<file path="src/rtl/ps2_host_ctrl.sv">
// Host-side PS/2 port controller: sends command frames, checks for 0xFA/0xFE replies, and forwards key bytes.
// Latency: a key byte appears on key_valid 1 cycle after the rx_done edge. Commands are accepted only in IDLE, so cmd_ready low is the backpressure.
// Optional power-on 0xFF/BAT sequence is compiled in when PS2_HOST_CTRL_BAT_EN is defined.
module ps2_host_ctrl #(
   parameter int INHIBIT_CYC = 5000,
   parameter int TIMEOUT_CYC = 1000000,
   parameter int MAX_RETRY   = 3
) (
   input  logic       clk,
   input  logic       reset,
   input  logic       cmd_valid,
   input  logic [7:0] cmd_data,
   output logic       cmd_ready,
   output logic       cmd_ok,
   output logic       cmd_err,
   input  logic [7:0] rx_data,
   input  logic       rx_done,
   output logic       rx_reset,
   output logic [7:0] key_data,
   output logic       key_valid,
   input  logic       ps2_clk_in,
   input  logic       ps2_data_in,
   output logic       ps2_clk_drv,
   output logic       ps2_data_drv
);

   localparam int TMR_MAX = (INHIBIT_CYC > TIMEOUT_CYC) ? INHIBIT_CYC : TIMEOUT_CYC;
   localparam int TMR_W   = $clog2(TMR_MAX + 1);
   localparam int RTY_W   = (MAX_RETRY > 0) ? $clog2(MAX_RETRY + 1) : 1;

`ifdef PS2_HOST_CTRL_BAT_EN
   localparam logic BAT_EN = 1'b1;
`else
   localparam logic BAT_EN = 1'b0;
`endif

   typedef enum logic [2:0] {
      S_IDLE, S_INHIBIT, S_RTS, S_TXBITS, S_LINEACK, S_WAITACK, S_RETRY, S_BATAA
   } state_t;

   localparam state_t     RST_STATE = BAT_EN ? S_INHIBIT : S_IDLE;
   localparam logic [7:0] RST_CMD   = BAT_EN ? 8'hFF : 8'h00;
   localparam logic [9:0] RST_SHIFT = BAT_EN ? {1'b1, 1'b1, 8'hFF} : 10'h000;

   state_t             state_q, state_d;
   logic               clk_s1, clk_s2, data_s1, data_s2;
   logic [7:0]         filt_sr;
   logic               clk_filt, fall_q;
   logic               rx_done_q, rx_edge;
   logic [TMR_W-1:0]   timer_q;
   logic               timed_out, inhibit_done;
   logic [7:0]         cmd_byte;
   logic [9:0]         shift_q;
   logic [3:0]         bit_cnt;
   logic [RTY_W-1:0]   retry_q;
   logic               bat_q;

   logic clk_drv_d, data_drv_d, rx_reset_d;
   logic ok_d, err_d, fwd, accept, load_retry, tx_shift, bat_clr;

   assign cmd_ready    = (state_q == S_IDLE);
   assign rx_edge      = rx_done & ~rx_done_q & ~rx_reset;
   assign timed_out    = (timer_q == TMR_W'(TIMEOUT_CYC - 1));
   assign inhibit_done = (timer_q == TMR_W'(INHIBIT_CYC - 1));

   // Line synchronisers; clock is deglitched by requiring 8 identical samples.
   always_ff @(posedge clk or posedge reset) begin
      if (reset) begin
         clk_s1    <= 1'b1;
         clk_s2    <= 1'b1;
         data_s1   <= 1'b1;
         data_s2   <= 1'b1;
         filt_sr   <= 8'hFF;
         clk_filt  <= 1'b1;
         fall_q    <= 1'b0;
         rx_done_q <= 1'b0;
      end else begin
         clk_s1    <= ps2_clk_in;
         clk_s2    <= clk_s1;
         data_s1   <= ps2_data_in;
         data_s2   <= data_s1;
         filt_sr   <= {filt_sr[6:0], clk_s2};
         if (filt_sr == 8'h00)
            clk_filt <= 1'b0;
         else if (filt_sr == 8'hFF)
            clk_filt <= 1'b1;
         fall_q    <= clk_filt & (filt_sr == 8'h00);
         rx_done_q <= rx_done;
      end
   end

   // Our own inhibit pulls the clock low, so that edge must not restart the inhibit count.
   always_ff @(posedge clk or posedge reset) begin
      if (reset)
         timer_q <= '0;
      else if ((state_d != state_q) || (state_q == S_IDLE) ||
               (fall_q && (state_q != S_INHIBIT)))
         timer_q <= '0;
      else
         timer_q <= timer_q + TMR_W'(1);
   end

   always_ff @(posedge clk or posedge reset) begin
      if (reset)
         state_q <= RST_STATE;
      else
         state_q <= state_d;
   end

   always_comb begin
      state_d    = state_q;
      clk_drv_d  = ps2_clk_drv;
      data_drv_d = ps2_data_drv;
      rx_reset_d = rx_reset;
      ok_d       = 1'b0;
      err_d      = 1'b0;
      fwd        = 1'b0;
      accept     = 1'b0;
      load_retry = 1'b0;
      tx_shift   = 1'b0;
      bat_clr    = 1'b0;
      case (state_q)
         S_IDLE: begin
            clk_drv_d  = 1'b0;
            data_drv_d = 1'b0;
            rx_reset_d = 1'b0;
            fwd        = rx_edge;
            if (cmd_valid) begin
               accept     = 1'b1;
               state_d    = S_INHIBIT;
               clk_drv_d  = 1'b1;
               rx_reset_d = 1'b1;
            end
         end
         S_INHIBIT: begin
            clk_drv_d  = 1'b1;
            data_drv_d = 1'b0;
            rx_reset_d = 1'b1;
            if (inhibit_done) begin
               state_d    = S_RTS;
               clk_drv_d  = 1'b0;
               data_drv_d = 1'b1;
            end
         end
         S_RTS: begin
            state_d = S_TXBITS;
         end
         S_TXBITS: begin
            if (fall_q) begin
               tx_shift   = 1'b1;
               data_drv_d = ~shift_q[0];
               if (bit_cnt == 4'd9)
                  state_d = S_LINEACK;
            end else if (timed_out) begin
               clk_drv_d  = 1'b0;
               data_drv_d = 1'b0;
               state_d    = S_RETRY;
            end
         end
         S_LINEACK: begin
            if (fall_q) begin
               if (!data_s2) begin
                  state_d    = S_WAITACK;
                  rx_reset_d = 1'b0;
               end else begin
                  state_d = S_RETRY;
               end
            end else if (timed_out) begin
               clk_drv_d  = 1'b0;
               data_drv_d = 1'b0;
               state_d    = S_RETRY;
            end
         end
         S_WAITACK: begin
            if (rx_edge) begin
               if (rx_data == 8'hFA) begin
                  clk_drv_d  = 1'b0;
                  data_drv_d = 1'b0;
                  rx_reset_d = 1'b0;
                  if (bat_q) begin
                     state_d = S_BATAA;
                  end else begin
                     ok_d    = 1'b1;
                     state_d = S_IDLE;
                  end
               end else if (rx_data == 8'hFE) begin
                  state_d = S_RETRY;
               end else begin
                  fwd = 1'b1;
               end
            end else if (timed_out) begin
               clk_drv_d  = 1'b0;
               data_drv_d = 1'b0;
               state_d    = S_RETRY;
            end
         end
         S_RETRY: begin
            if (retry_q < RTY_W'(MAX_RETRY)) begin
               load_retry = 1'b1;
               state_d    = S_INHIBIT;
               clk_drv_d  = 1'b1;
               data_drv_d = 1'b0;
               rx_reset_d = 1'b1;
            end else begin
               err_d      = 1'b1;
               bat_clr    = 1'b1;
               state_d    = S_IDLE;
               clk_drv_d  = 1'b0;
               data_drv_d = 1'b0;
               rx_reset_d = 1'b0;
            end
         end
         S_BATAA: begin
            // Anything other than a timely 0xAA counts as a failed self-test.
            if (rx_edge || timed_out) begin
               err_d   = ~(rx_edge && (rx_data == 8'hAA));
               bat_clr = 1'b1;
               state_d = S_IDLE;
            end
         end
         default: state_d = S_IDLE;
      endcase
   end

   always_ff @(posedge clk or posedge reset) begin
      if (reset) begin
         ps2_clk_drv  <= 1'b0;
         ps2_data_drv <= 1'b0;
         rx_reset     <= 1'b0;
         cmd_ok       <= 1'b0;
         cmd_err      <= 1'b0;
         key_valid    <= 1'b0;
         key_data     <= 8'h00;
         cmd_byte     <= RST_CMD;
         shift_q      <= RST_SHIFT;
         bit_cnt      <= 4'd0;
         retry_q      <= '0;
         bat_q        <= BAT_EN;
      end else begin
         ps2_clk_drv  <= clk_drv_d;
         ps2_data_drv <= data_drv_d;
         rx_reset     <= rx_reset_d;
         cmd_ok       <= ok_d;
         cmd_err      <= err_d;
         key_valid    <= fwd;
         if (fwd)
            key_data <= rx_data;
         if (bat_clr)
            bat_q <= 1'b0;
         if (accept) begin
            cmd_byte <= cmd_data;
            shift_q  <= {1'b1, ~^cmd_data, cmd_data};
            retry_q  <= '0;
            bit_cnt  <= 4'd0;
         end else if (load_retry) begin
            shift_q  <= {1'b1, ~^cmd_byte, cmd_byte};
            retry_q  <= retry_q + RTY_W'(1);
            bit_cnt  <= 4'd0;
         end else if (tx_shift) begin
            shift_q  <= {1'b0, shift_q[9:1]};
            bit_cnt  <= bit_cnt + 4'd1;
         end else if (state_q == S_RTS) begin
            bit_cnt  <= 4'd0;
         end
      end
   end

endmodule

</file>
<file path="config.mk">
export PLATFORM = ihp-sg13g2
export DESIGN_NAME = ps2_host_ctrl
export DESIGN_NICKNAME = d
export VERILOG_FILES = /design/src/rtl/ps2_host_ctrl.sv
export SDC_FILE = /design/constraint.sdc
export NUM_CORES = 1
export LEC_CHECK = 0
export BUFFER_PORTS_ARGS = -buffer_cell sg13g2_buf_1
export CORE_UTILIZATION = 30
export DETAILED_ROUTE_END_ITERATION = 6
export GPL_ROUTABILITY_DRIVEN = 0
export SETUP_SLACK_MARGIN = 0.2
export SLEW_MARGIN = 5
export SYNTH_ARGS = -nofsm -noshare
export SYNTH_HDL_FRONTEND = slang
export SYNTH_SLANG_ARGS = --single-unit
export TNS_END_PERCENT = 1
</file>
<file path="constraint.sdc">
create_clock -name clk -period 6.6 [get_ports clk]
set_clock_uncertainty 0.1 [all_clocks]
set_input_delay 1.65 -clock clk [delete_from_list [all_inputs] [get_ports clk]]
set_output_delay 1.65 -clock clk [all_outputs]
set_load 0.05 [all_outputs]
</file>
==> run_results.csv <==
group,metric,value,unit
clock_network,clk_pin_slew_worst_paths,0.03,ns
setup_path,worstPathArrival,3.15,ns
finish,drive_above_1_share,4.00,%
global_route,grt_overflow_total,0,
setup_path,crit_buf_inv,4,
sta,hold_slack,0.0921,ns
setup_path,path_cells,"buf_1 -> nand4_1 -> nor2_1 -> inv_1 -> a221oi_1 -> nand3_1 -> buf_1 -> buf_1 -> a221oi_1",
finish,area_growth,15.1,%
setup_path,r2r-start,"timer_q[1]",
synth,synth-xor-area-share,6.96,%
clock_network,clkSinkCount,76,
sta,finalSetupTns,0,ns
routing,wl_metal4,303,um
sta,rsz0062_at_grt,"false",
synth,synth.net_count,431,
setup_path,endpoint_kind,"register",
floorplanning,tap_cells,0,
routing,num_vias,3169,
worst_hold_path,worstHoldStart,"clk_s1",
floorplanning,die_h,189,um
finish,fillers,1481,
synth,synth_simple_gate_area_share,17.8,%
floorplanning,start_util,30.6,%
power_and_ir_drop,pwr_density_cell,181,nW/um2
synth,ys.warnings.count,1,
outcome,status,"finished with violations",
placement,post-place-ws,3.21,ns
sta,worstMarginPinSlew,0.431,ns
setup_path,setup.worst_path.start_class,"input pin",
synth,synth_cell_types,28,
synth,yosysSeqAreaShare,52.5,%
routing,wl_metal3,5.28,mm
clock_network,cts_resized,0,
clock_network,cts_hold_buf,0,
global_route,track_usage,4.89,%
clock_network,htree_levels,4,
global_route,grt_pass1_wl,20.4,mm
floorplanning,die_area,35600,um2
floorplanning,rows,40,
synth,synthMuxAreaShare,4.10,%
sta,finalCriticalPeriod,3.11,ns
worst_hold_path,min_to,"clk_s2",
synth,synthesis.area,7090,um2
routing,drtIter0Drc,178,
synth,synth_comb_area_leader,"simple AND/OR/NAND/NOR gates",
floorplanning,ioPinCount,37,
sta,setup_violations,0,
sta,drv_slew,0,
setup_path,crit_path_top_delay_cell,"nand3_1",
sta,slew_headroom,82.8,%
synth,yosys_register_bits,76,
synth,avgSynthCellArea,17.3,um2
clock_network,cts-root-buf,"buf_8",
floorplanning,core_area,23200,um2
finish,final_util,35.2,%
setup_path,crit_required,6.65,ns
outcome,failed_checks,"max-fanout violations",
clock_network,clock_path_buffers,2,
worst_hold_path,min_path_type,"reg2reg",
routing,drc,0,
floorplanning,die_w,189,um
routing,first_pass_iters,4,
sta,hold_violations,0,
routing,wl_metal2,6.82,mm
placement,dp_hpwl,9.43,mm
worst_hold_path,whs_path_depth,0,
global_route,antenna_found_initial,0,
clock_network,cts_buffers,17,
run,cap_violations,0,
sta,fin_crit_sh,47.1,%
setup_path,cp_common_cell,"buf_1",
clock_network,insertion_delay,0.30,ns
setup_path,reg2reg_to,"timer_q[16]",
routing,ant_nets,0,
power_and_ir_drop,power,1.48,mW
synth,synth_compound_area_share,13.6,%
setup_path,path_max_fanout,8,
power_and_ir_drop,total_leakage_power,980,nW
setup_path,critPathTopFamily,"simple AND/OR/NAND/NOR gates",
sta,clock.fmax,322,MHz
setup_path,critical_path.max_stage_delay,0.31,ns
power_and_ir_drop,ir_drop,0.798,mV
sta,drv_fanout,1,
routing,drt-total-wl,12.4,mm
routing,routedWlPerCell,26.1,um
setup_path,startpoint,"rx_data[7]",
clock_network,cts_tree,"built",
global_route,grt_start_max_net_pins,17,
sta,worst_slack,3.49,ns
clock_network,postCtsSetupBuffers,0,
setup_path,r2r_setup_slack,4.06,ns
synth,synth_cells,409,
setup_path,rr_worst_depth,8,
finish,diodes,0,
placement,io_buffers,36,
finish,final_nets,495,
setup_path,crit_type,"in2reg",
routing,vias_per_cell,6.67,
global_route,grt_pass1_vias,3279,
==> cell families (layout without fill, tap and decap cells) <==
group	Yosys count	in the layout
AO/OA/AOI/OAI	86	86
XOR/XNOR	34	34
buffers and inverters	51	117
flip-flops	76	76
multiplexers	16	16
AND/OR/NAND/NOR	146	146
==> worst max path at each step <==
stage / cells past startpoint / end / slack, ns
after floorplan: 1 / bit_cnt[0] / 3.32
after global placement: 9 / timer_q[2] / 3.28
after detailed placement: 9 / timer_q[1] / 3.21
after CTS: 9 / timer_q[0] / 3.51
after global routing: 9 / timer_q[16] / 3.35
final: 9 / timer_q[16] / 3.49
==> power breakdown <==
group	switching, mW	internal, mW	total (mW)
Clock	0.154	0.364	0.519
Sequential	0.0369	0.723	0.760
Combinational	0.131	0.0674	0.199
==> state kept, by name, summed over array words and instances (netlist names), 2 cells and up <==
register and flops:
key_data 8, shift_q 10, bit_cnt 4, state_q 3
timer_q 20, cmd_byte 8, filt_sr 8, retry_q 2
==> routing by layer <==
layer	global-route usage [%]	part of all wire, %	up-vias
Metal3	7.33	43	72
Metal5	0	0	-
Metal2	12.9	55	1461
Metal4	0	2.4	0
Metal1	-	-	1636
==> layout by cell type (no fill, tap or decap), drive strengths merged, types with 15 or more instances in the layout <==
cell type / synthesis / final
a221oi: 27 / 27
buf: 24 / 86
dfrbpq: 76 / 76
inv: 27 / 31
mux2: 16 / 16
nand2: 41 / 41
nand3: 15 / 15
nor2: 35 / 35
o21ai: 29 / 29
xnor2: 22 / 22
==> synth_stat cells, drive strengths merged <==
cell	n	area share [%]
xor2	12	2.5
nand3	15	1.9
or2	1	0.15
buf	24	2.9
nor3	10	1.3
and4	2	0.41
dfrbpq	76	53
a21o	5	0.90
or4	1	0.20
and2	8	1.0
nand4	9	1.4
xnor2	22	4.5
nor4	9	1.4
mux2	16	4.1
nor2b	6	0.77
nor2	35	3.6
inv	27	2.1
o21ai	29	3.7
nand2	41	4.2
nand3b	4	0.72
a221oi	27	5.5
and3	2	0.36
a21oi	14	1.8
nand2b	3	0.38
a22oi	11	1.7
==> cell type report <==
cell class                      count  area, um2  area share, %
Clock buffer                       17        749           9.19
Clock inverter                      4       21.8          0.267
Inverter                           27        147           1.80
Multi-Input combinational cell    282       3010           36.9
Sequential cell                    76       3720           45.7
Timing Repair Buffer               69        501           6.14
==> per-stage QoR <==
stage                     instance area (um2)  std cells
after global placement                   7380        454
final                                    8150        475
after CTS                                8150        475
after global routing                     8150        475
after detailed placement                 7380        454
after floorplan                          7090        409
Power figures use the tool's default switching activity.
